[config.mk]
export PLATFORM = ihp-sg13g2
export DESIGN_NAME = temporizador_irrigacao_flat
export DESIGN_NICKNAME = d
export VERILOG_FILES = /design/src/rtl/temporizador_irrigacao_pkg.sv /design/src/rtl/temporizador_irrigacao_if.sv /design/src/rtl/temporizador_irrigacao_digito.sv /design/src/rtl/temporizador_irrigacao.sv /design/src/flat_wrapper.sv
export SDC_FILE = /design/constraint.sdc
export NUM_CORES = 1
export LEC_CHECK = 0
export BUFFER_PORTS_ARGS = -buffer_cell sg13g2_buf_2
export CORE_MARGIN = 20
export CORE_UTILIZATION = 52
export CTS_BUF_LIST = sg13g2_buf_2
export DETAILED_ROUTE_END_ITERATION = 10
export PLACE_DENSITY = 0.79
export SYNTH_ARGS = -nofsm -noshare
export SYNTH_HDL_FRONTEND = slang
export SYNTH_SLANG_ARGS = --single-unit
[constraint.sdc]
create_clock -name clock -period 2.9 [get_ports clock]
set_input_delay 0.58 -clock clock [delete_from_list [all_inputs] [get_ports clock]]
set_output_delay 0.58 -clock clock [all_outputs]
set_load 0.1 [all_outputs]
[src/rtl/temporizador_irrigacao_pkg.sv]
// -----------------------------------------------------------------------------
// temporizador_pkg
// Shared definitions for the irrigation countdown timer:
//   estado_t        - control FSM states
//   TABELA_SEG      - seven-segment patterns {dp,g,f,e,d,c,b,a}, active-high;
//                     codes 0..9 defined, 10..15 blank
//   modulo_digito   - counting modulus of a digit position
//   limitar_digito  - clamps a loaded BCD digit to its modulus
// -----------------------------------------------------------------------------
package temporizador_pkg;

  typedef enum logic [1:0] {
    OCIOSO   = 2'd0,
    CONTANDO = 2'd1,
    PAUSADO  = 2'd2,
    FIM      = 2'd3
  } estado_t;

  localparam logic [7:0] TABELA_SEG [16] = '{
    8'h3F, 8'h06, 8'h5B, 8'h4F, 8'h66, 8'h6D, 8'h7D, 8'h07,
    8'h7F, 8'h6F, 8'h00, 8'h00, 8'h00, 8'h00, 8'h00, 8'h00
  };

  // In mm:ss mode the tens-of-seconds (1) and tens-of-minutes (3) digits
  // count modulo 6; every other position is decimal.
  function automatic logic [3:0] modulo_digito(input int indice, input bit modo_tempo);
    return (modo_tempo && (indice < 4) && ((indice % 2) == 1)) ? 4'd6 : 4'd10;
  endfunction

  function automatic logic [3:0] limitar_digito(input logic [3:0] valor,
                                                input logic [3:0] modulo);
    return (valor >= modulo) ? (modulo - 4'd1) : valor;
  endfunction

endpackage

[src/rtl/temporizador_irrigacao_if.sv]
// -----------------------------------------------------------------------------
// temporizador_irrigacao_if
// Control and display bundle of the irrigation countdown timer.
//   master : drives tickSegundo, tickDisplay, carregar, valorCarga, iniciar,
//            pausar, habilitar; observes contagem, ativo, fim, digitos,
//            segmentos and the debug state estado.
//   slave  : the timer itself (mirror directions).
// Signalling: every control input is a single-cycle (or level) strobe sampled
// on the rising clock edge; there is no valid/ready backpressure, the timer
// accepts every strobe in the cycle it is presented.
// -----------------------------------------------------------------------------
interface temporizador_irrigacao_if #(
  parameter int DIGITOS = 4
);
  import temporizador_pkg::*;

  logic                   tickSegundo;
  logic                   tickDisplay;
  logic                   carregar;
  logic [4*DIGITOS-1:0]   valorCarga;
  logic                   iniciar;
  logic                   pausar;
  logic                   habilitar;
  logic [4*DIGITOS-1:0]   contagem;
  logic                   ativo;
  logic                   fim;
  logic [DIGITOS-1:0]     digitos;
  logic [7:0]             segmentos;
  estado_t                estado;

  modport master (
    output tickSegundo, tickDisplay, carregar, valorCarga, iniciar, pausar, habilitar,
    input  contagem, ativo, fim, digitos, segmentos, estado
  );

  modport slave (
    input  tickSegundo, tickDisplay, carregar, valorCarga, iniciar, pausar, habilitar,
    output contagem, ativo, fim, digitos, segmentos, estado
  );

endinterface

[src/rtl/temporizador_irrigacao_digito.sv]
// -----------------------------------------------------------------------------
// digito_regressivo
// One BCD digit of the countdown borrow chain.
//   i_clock, i_resetN : clock, asynchronous active-low reset
//   i_load, i_valor   : load a digit (clamped to modulus-1)
//   i_dec             : decrement enable for the whole chain this cycle
//   i_borrow          : borrow-in (tied high for digit 0)
//   i_modulo          : counting modulus of this position (6 or 10)
//   o_digito          : current digit
//   o_borrow          : borrow-out = borrow-in while this digit is 0
//   o_zero            : digit equals 0
// -----------------------------------------------------------------------------
module digito_regressivo
  import temporizador_pkg::*;
(
  input  logic       i_clock,
  input  logic       i_resetN,
  input  logic       i_load,
  input  logic [3:0] i_valor,
  input  logic       i_dec,
  input  logic       i_borrow,
  input  logic [3:0] i_modulo,
  output logic [3:0] o_digito,
  output logic       o_borrow,
  output logic       o_zero
);

  logic [3:0] r_digito;
  logic       w_zero;

  assign w_zero   = (r_digito == 4'd0);
  assign o_digito = r_digito;
  assign o_zero   = w_zero;
  // Combinational and independent of i_dec, so the chain ripples the same
  // way every cycle and the top can read "all digits zero" off the last one.
  assign o_borrow = i_borrow & w_zero;

  always_ff @(posedge i_clock or negedge i_resetN) begin
    if (!i_resetN) begin
      r_digito <= 4'd0;
    end else if (i_load) begin
      r_digito <= limitar_digito(i_valor, i_modulo);
    end else if (i_dec && i_borrow) begin
      r_digito <= w_zero ? (i_modulo - 4'd1) : (r_digito - 4'd1);
    end
  end

endmodule

[src/rtl/temporizador_irrigacao.sv]
// -----------------------------------------------------------------------------
// temporizador_irrigacao
// N-digit BCD countdown timer with multiplexed seven-segment display.
//   clock, resetN : single clock, asynchronous active-low reset
//   bus (slave)   : tickSegundo/tickDisplay enables, carregar+valorCarga load,
//                   iniciar/pausar control, habilitar water-level gate;
//                   contagem value, ativo, fim pulse, digitos/segmentos
//                   display drive, estado (FSM state for debug)
// Parameters: DIGITOS (2..8), MODO_TEMPO (mm:ss bases), APAGAR_ZEROS
// (leading-zero blanking), ATIVO_BAIXO (display polarity).
// -----------------------------------------------------------------------------
module temporizador_irrigacao
  import temporizador_pkg::*;
#(
  parameter int DIGITOS      = 4,
  parameter bit MODO_TEMPO   = 1'b1,
  parameter bit APAGAR_ZEROS = 1'b1,
  parameter bit ATIVO_BAIXO  = 1'b1
) (
  input  logic                      clock,
  input  logic                      resetN,
  temporizador_irrigacao_if.slave   bus
);

  localparam int IW = (DIGITOS > 1) ? $clog2(DIGITOS) : 1;

  estado_t              r_estado;
  estado_t              w_prox;
  logic                 r_ativo;
  logic                 r_fim;
  logic [IW-1:0]        r_indice;
  logic [DIGITOS-1:0]   r_digitos;
  logic [7:0]           r_segmentos;

  logic [3:0]           w_digito [DIGITOS];
  logic [DIGITOS-1:0]   w_zero;
  logic [DIGITOS-1:0]   w_bin;
  logic [DIGITOS-1:0]   w_bout;
  logic [4*DIGITOS-1:0] w_contagem;
  logic [DIGITOS-1:0]   w_apagado;
  logic                 w_todos_zero;
  logic                 w_altos_zero;
  logic                 w_ultimo;
  logic                 w_load;
  logic                 w_dec;
  logic [DIGITOS-1:0]   w_sel;
  logic [7:0]           w_seg;

  // ---------------------------------------------------------------------------
  // Digit chain
  // ---------------------------------------------------------------------------
  for (genvar g = 0; g < DIGITOS; g++) begin : g_dig
    localparam logic [3:0] MOD = modulo_digito(g, MODO_TEMPO);

    if (g == 0) begin : g_b0
      assign w_bin[g] = 1'b1;
    end else begin : g_bn
      assign w_bin[g] = w_bout[g-1];
    end

    digito_regressivo u_digito (
      .i_clock  (clock),
      .i_resetN (resetN),
      .i_load   (w_load),
      .i_valor  (bus.valorCarga[4*g +: 4]),
      .i_dec    (w_dec),
      .i_borrow (w_bin[g]),
      .i_modulo (MOD),
      .o_digito (w_digito[g]),
      .o_borrow (w_bout[g]),
      .o_zero   (w_zero[g])
    );

    assign w_contagem[4*g +: 4] = w_digito[g];
  end

  // Zero-suffix scan from the top digit down: gives the blanking mask, the
  // "all zero" flag and "everything above digit 0 is zero".
  always_comb begin
    logic v_acc;
    v_acc        = 1'b1;
    w_apagado    = '0;
    w_altos_zero = 1'b1;
    for (int i = DIGITOS - 1; i >= 0; i--) begin
      if (i == 0) w_altos_zero = v_acc;
      v_acc        = v_acc & w_zero[i];
      w_apagado[i] = APAGAR_ZEROS && (i != 0) && v_acc;
    end
    w_todos_zero = v_acc;
  end

  // Value is exactly 1: the decrement about to happen lands on zero.
  assign w_ultimo = w_altos_zero && (w_digito[0] == 4'd1);

  // Load is accepted in every state and beats everything else.
  assign w_load = bus.carregar;

  // A borrow escaping the top digit means the value is already zero; never
  // decrement then, so the count can not wrap around.
  assign w_dec = (r_estado == CONTANDO) && bus.tickSegundo && bus.habilitar &&
                 !bus.carregar && !bus.pausar && !w_bout[DIGITOS-1];

  // ---------------------------------------------------------------------------
  // Control FSM
  // ---------------------------------------------------------------------------
  always_ff @(posedge clock or negedge resetN) begin
    if (!resetN) begin
      r_estado <= OCIOSO;
      r_ativo  <= 1'b0;
      r_fim    <= 1'b0;
    end else begin
      r_estado <= w_prox;
      r_ativo  <= (w_prox == CONTANDO);
      r_fim    <= (r_estado == CONTANDO) && (w_prox == FIM);
    end
  end

  always_comb begin
    w_prox = r_estado;
    case (r_estado)
      OCIOSO: begin
        if (!bus.carregar && bus.iniciar && !w_todos_zero) w_prox = CONTANDO;
      end
      CONTANDO: begin
        if (bus.carregar)          w_prox = OCIOSO;
        else if (bus.pausar)       w_prox = PAUSADO;
        else if (w_dec && w_ultimo) w_prox = FIM;
      end
      PAUSADO: begin
        if (bus.carregar)                     w_prox = OCIOSO;
        else if (!bus.pausar && bus.iniciar)  w_prox = CONTANDO;
      end
      FIM: begin
        if (bus.carregar) w_prox = OCIOSO;
      end
      default: w_prox = OCIOSO;
    endcase
  end

  // ---------------------------------------------------------------------------
  // Display scan
  // ---------------------------------------------------------------------------
  assign w_sel = DIGITOS'(1) << r_indice;

  always_comb begin
    w_seg = w_apagado[r_indice] ? 8'h00 : TABELA_SEG[w_digito[r_indice]];
    // Colon between minutes and seconds, kept even when digit 2 is blanked.
    if (MODO_TEMPO && (int'(r_indice) == 2)) w_seg[7] = 1'b1;
  end

  always_ff @(posedge clock or negedge resetN) begin
    if (!resetN) begin
      r_indice    <= '0;
      r_digitos   <= {DIGITOS{ATIVO_BAIXO}};
      r_segmentos <= {8{ATIVO_BAIXO}};
    end else if (bus.tickDisplay) begin
      r_digitos   <= w_sel ^ {DIGITOS{ATIVO_BAIXO}};
      r_segmentos <= w_seg ^ {8{ATIVO_BAIXO}};
      if (int'(r_indice) == DIGITOS - 1) r_indice <= '0;
      else                               r_indice <= r_indice + IW'(1);
    end
  end

  assign bus.contagem  = w_contagem;
  assign bus.ativo     = r_ativo;
  assign bus.fim       = r_fim;
  assign bus.digitos   = r_digitos;
  assign bus.segmentos = r_segmentos;
  assign bus.estado    = r_estado;

endmodule
[src/flat_wrapper.sv]
// flat-port wrapper written by rule: the top's interface ports become plain ports
module temporizador_irrigacao_flat import temporizador_pkg::*;
#(
  parameter int DIGITOS      = 4,
  parameter bit MODO_TEMPO   = 1'b1,
  parameter bit APAGAR_ZEROS = 1'b1,
  parameter bit ATIVO_BAIXO  = 1'b1
)
  (clock, resetN, bus_tickSegundo, bus_tickDisplay, bus_carregar, bus_valorCarga, bus_iniciar, bus_pausar, bus_habilitar, bus_contagem, bus_ativo, bus_fim, bus_digitos, bus_segmentos, bus_estado);
  temporizador_irrigacao_if #(.DIGITOS(DIGITOS)) bus_i ();
  input  logic clock;
  input  logic resetN;
  input wire logic [$bits(bus_i.tickSegundo)-1:0] bus_tickSegundo;
  input wire logic [$bits(bus_i.tickDisplay)-1:0] bus_tickDisplay;
  input wire logic [$bits(bus_i.carregar)-1:0] bus_carregar;
  input wire logic [$bits(bus_i.valorCarga)-1:0] bus_valorCarga;
  input wire logic [$bits(bus_i.iniciar)-1:0] bus_iniciar;
  input wire logic [$bits(bus_i.pausar)-1:0] bus_pausar;
  input wire logic [$bits(bus_i.habilitar)-1:0] bus_habilitar;
  output wire logic [$bits(bus_i.contagem)-1:0] bus_contagem;
  output wire logic [$bits(bus_i.ativo)-1:0] bus_ativo;
  output wire logic [$bits(bus_i.fim)-1:0] bus_fim;
  output wire logic [$bits(bus_i.digitos)-1:0] bus_digitos;
  output wire logic [$bits(bus_i.segmentos)-1:0] bus_segmentos;
  output wire logic [$bits(bus_i.estado)-1:0] bus_estado;
  assign bus_i.tickSegundo = bus_tickSegundo;
  assign bus_i.tickDisplay = bus_tickDisplay;
  assign bus_i.carregar = bus_carregar;
  assign bus_i.valorCarga = bus_valorCarga;
  assign bus_i.iniciar = bus_iniciar;
  assign bus_i.pausar = bus_pausar;
  assign bus_i.habilitar = bus_habilitar;
  assign bus_contagem = bus_i.contagem;
  assign bus_ativo = bus_i.ativo;
  assign bus_fim = bus_i.fim;
  assign bus_digitos = bus_i.digitos;
  assign bus_segmentos = bus_i.segmentos;
  assign bus_estado = bus_i.estado;
  temporizador_irrigacao #(.DIGITOS(DIGITOS), .MODO_TEMPO(MODO_TEMPO), .APAGAR_ZEROS(APAGAR_ZEROS), .ATIVO_BAIXO(ATIVO_BAIXO)) u_core (.clock(clock), .resetN(resetN), .bus(bus_i));
endmodule
* Word level (Yosys, flattened, before mapping)
Memories as Yosys holds them, arrays and structs flattened.
Index checks and enable logic that the tools add are counted.
** Storage, ports and cells
- Register bits after elaboration :: 34
- ROM bits :: 128
- Bits of input ports :: 24
- Output and inout bits :: 32
- Logic and storage cells :: 103
- Memories kept :: 1
** Memory list
- (no name shown) :: words 16, bits a word 8, rd ports 1, clocked after Yosys merged registers in 0, wr ports 0, line temporizador_irrigacao.sv:146 : w_seg = w_apagado[r_indice] ? 8'h00 : TABELA_SEG[w_digito[r_indice]];
** Cells by class
- $add $sub $neg :: 5
- $lt $le $gt $ge :: 7
- Equal/unequal tests :: 8
- Shift-type cells :: 1
- Muxes and demuxes :: 34
- Bitwise operators :: 10
- Reductions and logical operators :: 27
** Operators by type and width (number)
- 4-bit two-way mux :: 18
- 8-bit two-way mux :: 3
- 4-bit zero test :: 4
- 2-bit two-way mux :: 8
- 4-bit by 1-bit subtractor with 4-bit output, second input constant :: 4
- 1-bit logical AND :: 14
- 4-bit binary-select mux with 2-bit select :: 1
- 2-bit == test, second input constant :: 4
- 4-bit by 3-bit greater-or-equal comparator with 1-bit output, second input constant :: 2
- 4-bit greater-or-equal comparator, second input constant :: 2
- 8-bit inverter :: 1
- 2-bit one-hot mux with 4 select lines :: 1
- 2-bit nonzero test :: 4
- 1-bit AND :: 6
- 2-bit by 1-bit == test with 1-bit output, second input constant :: 3
- 5-bit greater-or-equal comparator, second input constant :: 1
- 4-bit inverter with 5-bit output :: 1
- 4-bit by 1-bit == test with 1-bit output, second input constant :: 1
- 1-bit zero test :: 4
- 4-bit inverter :: 1
- 1-bit by 2-bit left shift with 4-bit output, first input constant :: 1
- 3-bit greater-or-equal comparator, second input constant :: 1
- 2-bit by 3-bit < comparator with 1-bit output, second input constant :: 1
- 2-bit inverter with 3-bit output :: 1
- other kinds (4) :: 5

* Depth between registers and ports, before layout
Gate-level depths: netlist of the first run.
- Depth in word-level cells :: 13
- Depth in mapped cells :: 6

* By module
From an unflattened synthesis of the first run, not the netlist that was laid out.
** Second synthesis, totals
- Cell total of the unflattened synthesis :: 355
- Area total of the unflattened synthesis :: 4853.5 um2
** Modules (own cells, without submodules)
- digito_regressivo :: instances 4, cells each 62, area an instance 772.9 um2, seq. area each 196.0 um2
- temporizador_irrigacao :: instances 1, cells each 107, area an instance 1761.7 um2, seq. area each 832.8 um2

* Worst setup path before layout of the first run
Ideal clock, no wire load.
- Path type :: input to register
- Start point :: input bus_pausar
- End point :: register u_core.g_dig[1].u_digito.r_digito[0]
- Setup time :: 127 ps
- Data arrival time :: 1382 ps
- Required time :: 2773 ps
- Slack :: 1391 ps
- Cell stages on the path :: 6
- Buffers on the path :: 1
- Cells stage by stage :: nand2b_1 -> nor4_2 -> buf_2 -> and3_2 -> xnor2_1 -> a21oi_1
** On the way
- Cells in the longest elaborated chain, start to end :: 5
** RTL lines
- from (decl) :: line flat_wrapper.sv:18 : input wire logic [$bits(bus_i.pausar)-1:0] bus_pausar;
- 1-bit zero test :: line temporizador_irrigacao.sv:101 : !bus.carregar && !bus.pausar && !w_bout[DIGITOS-1];
- 1-bit logical AND (2 in series) :: line temporizador_irrigacao.sv:101
- 1-bit logical AND :: line temporizador_irrigacao_digito.sv:43 : end else if (i_dec && i_borrow) begin
- 2-bit nonzero test (no source line)
- to (signal assigned) :: line temporizador_irrigacao_digito.sv:42 : r_digito <= limitar_digito(i_valor, i_modulo);
- to (signal assigned) :: line temporizador_irrigacao_digito.sv:44 : r_digito <= w_zero ? (i_modulo - 4'd1) : (r_digito - 4'd1);
- to (decl) :: line temporizador_irrigacao_digito.sv:28 : logic [3:0] r_digito;
No other way between the ends.
A chain may end at the register's enable or synchronous reset.

* Worst setup path in the final report of the first run
- Start point :: input bus_pausar
- End point :: register u_core.g_dig[3].u_digito.r_digito[2]
** On the way
- Cells in the longest elaborated chain, start to end :: 5
** RTL lines (line)
- 1-bit zero test :: temporizador_irrigacao.sv:101
- 1-bit logical AND (2 in series) :: temporizador_irrigacao.sv:101
- 1-bit logical AND :: temporizador_irrigacao_digito.sv:43
- 2-bit nonzero test (no source line)
- to (signal assigned) :: temporizador_irrigacao_digito.sv:42
- to (signal assigned) :: temporizador_irrigacao_digito.sv:44
- to (decl) :: temporizador_irrigacao_digito.sv:28
No other way between the ends.

==> results of run 1 <==
[synth_stat cells]
cell      count  area (sq um)
a21o_1        2          25.4
a21oi_1      18           163
a221oi_1      2          29.0
a22oi_1       4          43.4
and2_1        8          72.6
and3_1        2          25.4
and3_2        1          12.7
and4_1        1          14.5
buf_1         4          29.0
buf_2         2          18.1
buf_8         1          23.6
dfrbpq_1     33          1620
inv_1        18          98.0
mux2_1        4          72.6
mux4_1        4           152
nand2_1      20           145
nand2b_1     12           109
nand3_1      15           136
nand3b_1      1          12.7
nand4_1       1          10.9
nor2_1        9          65.3
nor2b_1       6          54.4
nor3_1        6          54.4
nor3_2        1          16.3
nor4_1        1          10.9
nor4_2        4          87.1
o21ai_1      27           245
or2_1         4          36.3
or4_1         3          43.5
xnor2_1       2          29.0
xor2_1        5          72.6
[cell type report]
class,count,area [sq um]
inverter,18,98.0
clock inverter,7,38.1
sequential,33,1620
clock buffer,9,81.6
fill,365,2350
timing repair buffer,68,593
multi-input combinational,163,1740
[registers in the layout, indices dropped and copies added (netlist names)]
signal / count
u_core.bus.ativo: 1
u_core.r_indice: 2
u_core.bus.digitos: 4
u_core.bus.estado: 2
u_core.bus.fim: 1
u_core.bus.segmentos: 7
u_core.g_dig.u_digito.o_digito: 16
[per-layer routing]
layer,vias to the layer above,track usage [%]
Metal1,952,-
Metal2,728,18.5
Metal4,0,0.292
Metal3,46,10.1
Metal5,-,0
[power by group through the flow]
stage | clock network, uW | registers, uW | logic [uW]
6_report | 177 | 792 | 724
3_5_place_dp | 0 | 803 | 728
5_1_grt | 200 | 801 | 774
3_3_place_gp | 0 | 798 | 720
4_1_cts | 181 | 793 | 729
2_1_floorplan | 0 | 851 | 547
[tightest hold or removal path: stages (launching register included)]
cell and delay [ns]:
dfrbpq_1 0.19, nand2_1 0.04, o21ai_1 0.04
[cell families after synthesis]
kind of cell,count (synthesis),synth area share [%]
XOR/XNOR,7,2.88
flip-flops,33,45.9
multiplexers,8,6.38
AO/OA/AOI/OAI,53,14.4
buffers and inverters,25,4.79
AND/OR/NAND/NOR,95,25.7
[worst min path at each step]
stage / startpoint / endpoint / slack (ns) / cells after the start
floorplan: u_core.bus.segmentos[1] / u_core.bus.segmentos[1] / 0.26 / 2
global placement: u_core.bus.segmentos[3] / u_core.bus.segmentos[3] / 0.27 / 2
detailed placement: u_core.bus.segmentos[5] / u_core.bus.segmentos[5] / 0.28 / 2
CTS: u_core.bus.segmentos[0] / u_core.bus.segmentos[0] / 0.29 / 2
global route: u_core.bus.segmentos[0] / u_core.bus.segmentos[0] / 0.31 / 2
finish: u_core.bus.segmentos[5] / u_core.bus.segmentos[5] / 0.29 / 2
[through the flow]
| stage | hold WS (ns) | std cells | setup slack, ns | cell area [sq um] | total power, uW |
|---|---|---|---|---|---|
| final | 0.289 | 298 | 1.29 | 4170 | 1690 |
| after global placement | 0.272 | 282 | 1.06 | 4050 | 1520 |
| after detailed placement | 0.277 | 282 | 1.04 | 4050 | 1530 |
| after CTS | 0.293 | 298 | 1.31 | 4170 | 1700 |
| after global routing | 0.312 | 298 | 1.25 | 4170 | 1780 |
| after floorplan | 0.262 | 221 | 1.39 | 3530 | 1400 |
==> reports/summary.txt, run 1 <==
CP bufs+invs - 2
Syn Area/Cell - 16.0 sq um
Hold Vio Cnt, Final - 0
Net Count, Synth - 245
Crit Path Max Fanout - 8
Crit-path cells - buf_2, nand2b_1, nor4_2, buf_1, nand4_1, or4_1, nand3_1
Vias - 1726
Pin count of the biggest net entering global routing - 9
Die Y-Extent - 122 microns
Wire length on Metal2 - 3950 microns
Net Switching - 671 uW
# diodes - 0
Ports - 56
Clock latency on the worst-skew pair - 0.25 ns
CP startpoint - bus_pausar
Pwr/cell area - 406 nW/um^2
Internal power - 1020 uW
Max layer used - Metal4
CP arrival - 1.75 ns
CTS H-tree depth - 3
Share of cells above drive strength 1 - 23.5%
Setup TNS - 0 ns
Num rows - 21
Pre-antenna DRT Iters - 4
Cell count after synthesis - 221
Vias in the first global route - 1750
Largest stage delay, worst path - 0.27 ns
GRT Overall Usage - 6.96%
Number of I/O port buffers - 55
Final Max Tran Viols - 0
Most frequent cells in the layout - buf_2, dfrbpq_1, o21ai_1
Starting Density - 54.1%
# DRC - 0
Final setup violating endpoints - 0
Reg power frac - 46.8%
Final core occ - 64.0%
Critical path required time - 3.04 ns
Bufs on Longest Clock Path - 2
Crit path launch type - input port
PostCTS Resize Cnt - 0
Leak pwr - 0.163 uW
Clock Sinks - 33
CTS tree - done
Critical path's slowest cell - nor4_2
CP Capture Type - flip-flop
Post-DRT Antenna Nets - 0
Reg-to-reg setup timing slack - 1.41 ns
Synth cell types - 31
Max Cap Viol - 0
Combinational power share - 42.8%
Syn Std Cell Area - 3530 sq um
Worst r2r src - u_core.bus.estado[0]
CTS Root Cell - buf_2
Clk pwr share - 10.4%
Hold WC Path Type - reg -> reg
Actual slew at the worst max-slew pin - 0.296 ns
Switching portion of total power - 39.6%
Number of DRC markers in iteration 0 - 84
DR WL Metal4 - 241 microns
Max-fanout violation count - 0
Maximum VDD drop - 2.20 mV
Hpwl dp - 5610 microns
Initial antenna violation count - 0
Total gr overflow - 0
Seq cells post-synth - 33
WL final - 7070 microns
NumNets Final - 317
Metal3 wire len - 2880 microns
Ys Warns - 1
Crit path depth - 7
Reg2reg path depth - 6
DR vias/cell - 5.79
Largest delay share family, worst path - simple AND/OR/NAND/NOR gates
Number of buffers created by CTS - 9
Core outline area - 6520 sq um
Die outline area - 15000 sq um
Critical path destination - u_core.g_dig[3].u_digito.o_digito[2]
WL per Instance - 23.7 microns
Hold-fix buffers, CTS - 0
Setup Skew - 0.00639 ns
Max_slew headroom - 88.2%
GP Congestion - 0.504
Setup CP Type - in -> reg
First-pass GRT wire length - 11100 microns
Final min period - 1.61 ns
Reg-to-reg critical path endpoint - u_core.g_dig[3].u_digito.o_digito[2]
Status - finished, final reports clean
Sequential-to-total area share from yosys stat - 45.9%
RSZ-0062 raised after global routing - false
Clk pin slew, worst setup/hold paths - 0.06 ns
Layout overhead on the synthesized area - 18.2%
Final Cycle Share - 55.4%
Setup bufs post-CTS - 0
# Taps - 0
FMAX - 622 MHz
Die width - 122 microns
Most common cell after layout, fill and taps aside - buf_2
(Power assumes the default switching activity.)
==> run 2, diff against run 1 <==
- ABC_AREA: default -> 1
- CORE_UTILIZATION: 52 -> 50
- clock period: 2.9 -> 1.47 ns (I/O delays scaled with it)
==> reports/summary.txt, run 2 <==
Starting Density - 53.5%
Reg2reg path depth - 9
Fraction of post-synthesis cell area in the top cell type by area - 45.3%
Most common cell after layout, fill and taps aside - buf_2
DR WL Metal4 - 254 microns
Max FFs per register - 16
# Taps - 0
Crit Path Max Fanout - 8
FMAX - 742 MHz
Critical path's slowest cell - dfrbpq_1
CTS H-tree depth - 3
Largest stage delay, worst path - 0.22 ns
Die width - 124 microns
Maximum VDD drop - 13.0 mV
CTS tree - done
Crit path launch type - flip-flop
Number of I/O port buffers - 55
Syn Area/Cell - 13.0 sq um
Wire length on Metal2 - 4090 microns
Max_slew headroom - 90.6%
Clock Sinks - 33
Layout overhead on the synthesized area - 22.0%
# DRC - 0
Seq cells post-synth - 33
Switching portion of total power - 45.8%
Pre-antenna DRT Iters - 4
CTS Root Cell - buf_2
Synth area leader - dfrbpq_1
Top post-synthesis cells by area - dfrbpq_1, nand2_1, o21ai_1, inv_1, nor2_1
Post-DRT Antenna Nets - 0
Crit-path cells - nor2_2, nand3_1, nor2_2, nand3_1, nand2_2, a21oi_1, buf_2, nand2_1, a22oi_1
Critical path required time - 1.59 ns
Reg-to-reg setup timing slack - 0.12 ns
Synth top cells by count - nand2_1, inv_1, nor2_1, dfrbpq_1, o21ai_1
Die Y-Extent - 124 microns
Sequential-to-total area share from yosys stat - 45.3%
Hold Vio Cnt, Final - 0
Crit path depth - 9
Max-fanout violation count - 0
Critical path destination - u_core.g_dig[1].u_digito.o_digito[2]
Dpl ws - 0.0485 ns
Setup TNS - 0 ns
Status - finished, final reports clean
Ports - 56
Net Count, Synth - 299
GP Congestion - 0.513
Tot Pwr - 4200 uW
Number of buffers created by CTS - 9
Total gr overflow - 0
Setup WS post-layout - 0.121 ns
Core outline area - 6670 sq um
CP startpoint - u_core.g_dig[2].u_digito.o_digito[1]
Syn Std Cell Area - 3570 sq um
CP Capture Type - flip-flop
Pin count of the biggest net entering global routing - 9
Most frequent cells in the layout - buf_2, inv_1, nand2_1
Final Cycle Share - 91.7%
Clock latency on the worst-skew pair - 0.25 ns
Actual slew at the worst max-slew pin - 0.236 ns
Ys Warns - 1
Die outline area - 15500 sq um
Synth cell types - 26
CP bufs+invs - 1
Final min period - 1.35 ns
Max Cap Viol - 0
Largest delay share family, worst path - simple AND/OR/NAND/NOR gates
Num rows - 21
Hold WC Path Type - in -> reg
# diodes - 0
Pwr/cell area - 965 nW/um^2
Leak pwr - 0.164 uW
Setup Skew - 0.0119 ns
Vias in the first global route - 2004
Net Switching - 1920 uW
Vias - 2008
Number of DRC markers in iteration 0 - 98
First-pass GRT wire length - 12000 microns
Final Max Tran Viols - 0
Clk pwr share - 8.4%
Share of cells above drive strength 1 - 21.9%
Internal power - 2270 uW
Combinational power share - 50.0%
Reg-to-reg critical path endpoint - u_core.g_dig[1].u_digito.o_digito[2]
Cell count after synthesis - 275
WL per Instance - 20.6 microns
Clk pin slew, worst setup/hold paths - 0.07 ns
GRT Overall Usage - 6.90%
DR vias/cell - 5.49
Most used DFF post-synth - dfrbpq_1
Most frequent cell after synthesis - nand2_1
Reg power frac - 41.6%
NumNets Final - 385
Setup CP Type - reg -> reg
Final setup violating endpoints - 0
Hpwl dp - 6070 microns
Bufs on Longest Clock Path - 2
Initial antenna violation count - 0
CP arrival - 1.47 ns
Worst r2r src - u_core.g_dig[2].u_digito.o_digito[1]
Metal3 wire len - 3180 microns
WL final - 7530 microns
run 2: cell types whose count changed after synthesis, moves of 4 or more:
cell / before / now
nand2_1: 20 / 52
inv_1: 18 / 46
nor2_1: 9 / 34
nand2b_1: 12 / 3
and2_1: 8 / 2
a21oi_1: 18 / 13
nand4_1: 1 / 6
mux2_1: 4 / 0
mux4_1: 4 / 0
nor4_2: 4 / 0
o21ai_1: 27 / 31
or2_1: 4 / 0
run 2: worst min-delay path by stage:
stage	startpoint	end	slack [ns]	cells past startpoint
2_1_floorplan	u_core.bus.segmentos[6]	u_core.bus.segmentos[6]	0.27	2
3_3_place_gp	u_core.bus.digitos[2]	u_core.bus.digitos[2]	0.28	2
3_5_place_dp	u_core.bus.segmentos[5]	u_core.bus.segmentos[5]	0.28	2
4_1_cts	bus_tickDisplay	u_core.bus.digitos[0]	0.23	2
5_1_grt	bus_tickDisplay	u_core.r_indice[1]	0.23	2
6_report	bus_tickDisplay	u_core.bus.digitos[0]	0.24	2
run 2: power by group through the flow:
stage	clock, uW	combinational [uW]	sequential (uW)
finish	352	2100	1750
global route	399	2270	1770
CTS	359	2090	1750
detailed placement	0	2090	1760
global placement	0	2060	1760
floorplan	0	1210	2180
run 2: worst reg2reg max path, stage delays in order, from the launching register on:
cell and delay, ns:
dfrbpq_1 0.22, nor2_2 0.10, nand3_1 0.15, nor2_2 0.11, nand3_1 0.16, nand2_2 0.08
a21oi_1 0.15, buf_2 0.15, nand2_1 0.05, a22oi_1 0.05
run 2: logic make-up after synthesis:
logic type | share of synthesized area (%)
simple gates | 30.6
flops | 45.3
compound gates | 13.8
xor+xnor | 1.63
buf+inv | 8.60
run 2: area by class of cell:
type | instances | area [sq um]
fillers | 366 | 2320
inverters | 48 | 269
repair buffers | 80 | 691
clock inverters | 7 | 38.1
clock buffers | 9 | 81.6
flip-flops and latches | 33 | 1620
multi-input cells | 189 | 1650
run 2: stage by stage:
| stage | cell area (sq um) | instances | utilization, % | hold slack (ns) |
|---|---|---|---|---|
| global placement | 4180 | 346 | 62.7 | 0.278 |
| detailed placement | 4180 | 346 | 62.7 | 0.283 |
| CTS | 4300 | 362 | 64.5 | 0.230 |
| global route | 4350 | 366 | 65.2 | 0.229 |
| floorplan | 3570 | 275 | - | 0.267 |
| finish | 4350 | 366 | 65.2 | 0.243 |
run 2: layer usage:
metal   global-route usage, %  share of wire [%]  vias up
Metal5                      0               0.11        -
Metal2                   17.6                 54      876
Metal1                      -                  -     1084
Metal4                 0.0602                3.4        3
Metal3                   10.8                 42       45
run 2: repair_timing:
action | in CTS | in global routing
hold endpoints to repair | 0 | 0
setup buffers | 0 | 4
gates resized for setup | 0 | 3
hold buffers | 0 | 0
setup endpoints to repair | 0 | 14
==> run 3, diff against run 2 <==
- clock period: 1.47 -> 1.1 ns (I/O delays scaled with it)
==> reports/summary.txt, run 3 (synthesized netlist as in run 2, its figures left out) <==
Status - finished with violations
Failing checks - negative setup slack
# Taps - 0
Die Y-Extent - 124 microns
Clk pin slew, worst setup/hold paths - 0.07 ns
Tot Pwr - 6530 uW
Vias in the first global route - 2254
Worst r2r src - u_core.r_indice[0]
Hold Vio Cnt, Final - 0
Net Switching - 2940 uW
Crit Path Max Fanout - 5
Hold worst-path end - u_core.r_indice[1]
Pin count of the biggest net entering global routing - 9
Clock Sinks - 33
Leak pwr - 0.122 uW
DR vias/cell - 5.20
Internal power - 3580 uW
Reg2reg path depth - 12
CTS H-tree depth - 3
RSZ-0062 raised after global routing - true
Most frequent cells in the layout - buf_1, buf_2, nand2_1
Share of cells above drive strength 1 - 36.2%
Actual slew at the worst max-slew pin - 0.245 ns
# diodes - 0
Number of I/O port buffers - 55
Switching portion of total power - 45.1%
Final min period - 1.22 ns
Clock latency on the worst-skew pair - 0.26 ns
# DRC - 0
First-pass GRT wire length - 13300 microns
Final core occ - 80.0%
CTS tree - done
Setup WS post-layout - -0.124 ns
GRT Overall Usage - 7.73%
FMAX - 817 MHz
CTS Root Cell - buf_2
Number of buffers created by CTS - 9
Clk pwr share - 7.3%
Setup CP Type - reg -> reg
Ports - 56
Max_slew headroom - 90.2%
Hpwl dp - 6550 microns
Final setup violating endpoints - 25
Initial antenna violation count - 0
Critical path required time - 1.23 ns
WL final - 8810 microns
Number of DRC markers in iteration 0 - 144
HP Start - bus_tickDisplay
Starting Density - 53.5%
Final Max Tran Viols - 0
Most Crowded Layer GR - Metal2
Layout overhead on the synthesized area - 49.7%
Hold WC Path Type - in -> reg
# fillers - 289
Reg-to-reg critical path endpoint - u_core.bus.segmentos[3]
GP Congestion - 0.514
Max-fanout violation count - 0
Bufs on Longest Clock Path - 2
Metal3 Use GR - 11.2%
Final Cycle Share - 111%
Pre-antenna DRT Iters - 4
Combinational power share - 56.4%
Num rows - 21
Core outline area - 6670 sq um
CP Capture Type - flip-flop
Total gr overflow - 0
CP startpoint - u_core.r_indice[0]
Most common cell after layout, fill and taps aside - buf_1
Post-DRT Antenna Nets - 0
Maximum VDD drop - 8.02 mV
Hold depth - 2
WL per Instance - 19.4 microns
Setup Skew - 0.0145 ns
Metal2 usage - 20.9%
Pwr/cell area - 1220 nW/um^2
Max FFs per register - 16
Metal4 Usage GRT - 0%
NumNets Final - 472
Reg-to-reg setup timing slack - -0.12 ns
Reg power frac - 36.3%
CP arrival - 1.36 ns
Die outline area - 15500 sq um
Hold-fix buffers, CTS - 0
Max Cap Viol - 0
Die width - 124 microns
Crit path launch type - flip-flop
Vias - 2356
run 3: changes by cell type in the layout (fill, tap and decap cells not counted), sizes merged:
cell and delta:
buf +87
run 3: metrics by stage:
| stage | std cells | setup slack, ns | TNS (ns) | area [sq um] | hold slack, ns |
|---|---|---|---|---|---|
| 6_report | 453 | -0.124 | -1.70 | 5340 | 0.170 |
| 5_1_grt | 453 | -0.192 | -3.61 | 5340 | 0.134 |
| 4_1_cts | 446 | -0.0640 | -0.747 | 5100 | 0.157 |
| 3_5_place_dp | 412 | -0.112 | -1.36 | 4760 | 0.275 |
| 3_3_place_gp | 412 | -0.0707 | -0.440 | 4760 | 0.274 |
| 2_1_floorplan | 275 | -0.169 | -2.07 | 3620 | 0.267 |
run 3: cell type report:
cell class | instances | area [sq um] | area share (%)
clock inverter | 7 | 38.1 | 0.714
multi-input combinational | 189 | 1790 | 33.6
timing repair buffer | 167 | 1470 | 27.6
inverter | 48 | 299 | 5.61
sequential | 33 | 1650 | 31.0
clock buffer | 9 | 81.6 | 1.53
run 3: worst max-delay path, stage by stage (launching register included):
cell and delay, ns:
dfrbpq_2 0.25, inv_4 0.04, nand2_2 0.07, buf_1 0.09
nor2_2 0.03, a21oi_2 0.06, nand3_1 0.10, buf_1 0.10
nand2_2 0.04, nand3_1 0.09, buf_4 0.11, nand2b_1 0.08
nand2_1 0.03
run 3: timing repair:
action                                 CTS  global route
setup endpoints to repair               24            31
endpoints found under the hold margin    0             0
gates resized for setup                 25            40
pin swaps                               16            22
setup buffers                           19            11
run 3: worst max-delay path by stage:
stage,to,slack (ns),cells past startpoint
2_1_floorplan,u_core.g_dig[3].u_digito.o_digito[3],-0.17,9
3_3_place_gp,u_core.g_dig[3].u_digito.o_digito[2],-0.07,9
3_5_place_dp,u_core.bus.segmentos[4],-0.11,9
4_1_cts,u_core.g_dig[2].u_digito.o_digito[0],-0.06,10
5_1_grt,u_core.bus.segmentos[3],-0.19,12
6_report,u_core.bus.segmentos[3],-0.12,12
run 3: metal layers:
metal | part of all wire [%] | wire length [microns]
Metal2 | 56 | 4930
Metal3 | 40 | 3520
Metal4 | 4.1 | 360
Metal5 | 0 | 0
run 3: power by group through the flow:
stage               Clock, uW  Sequential (uW)  Combinational [uW]
CTS                       488             2360                3410
detailed placement          0             2370                3170
global placement            0             2350                3120
global route              538             2400                3920
finish                    477             2370                3680
floorplan                   0             2960                1630
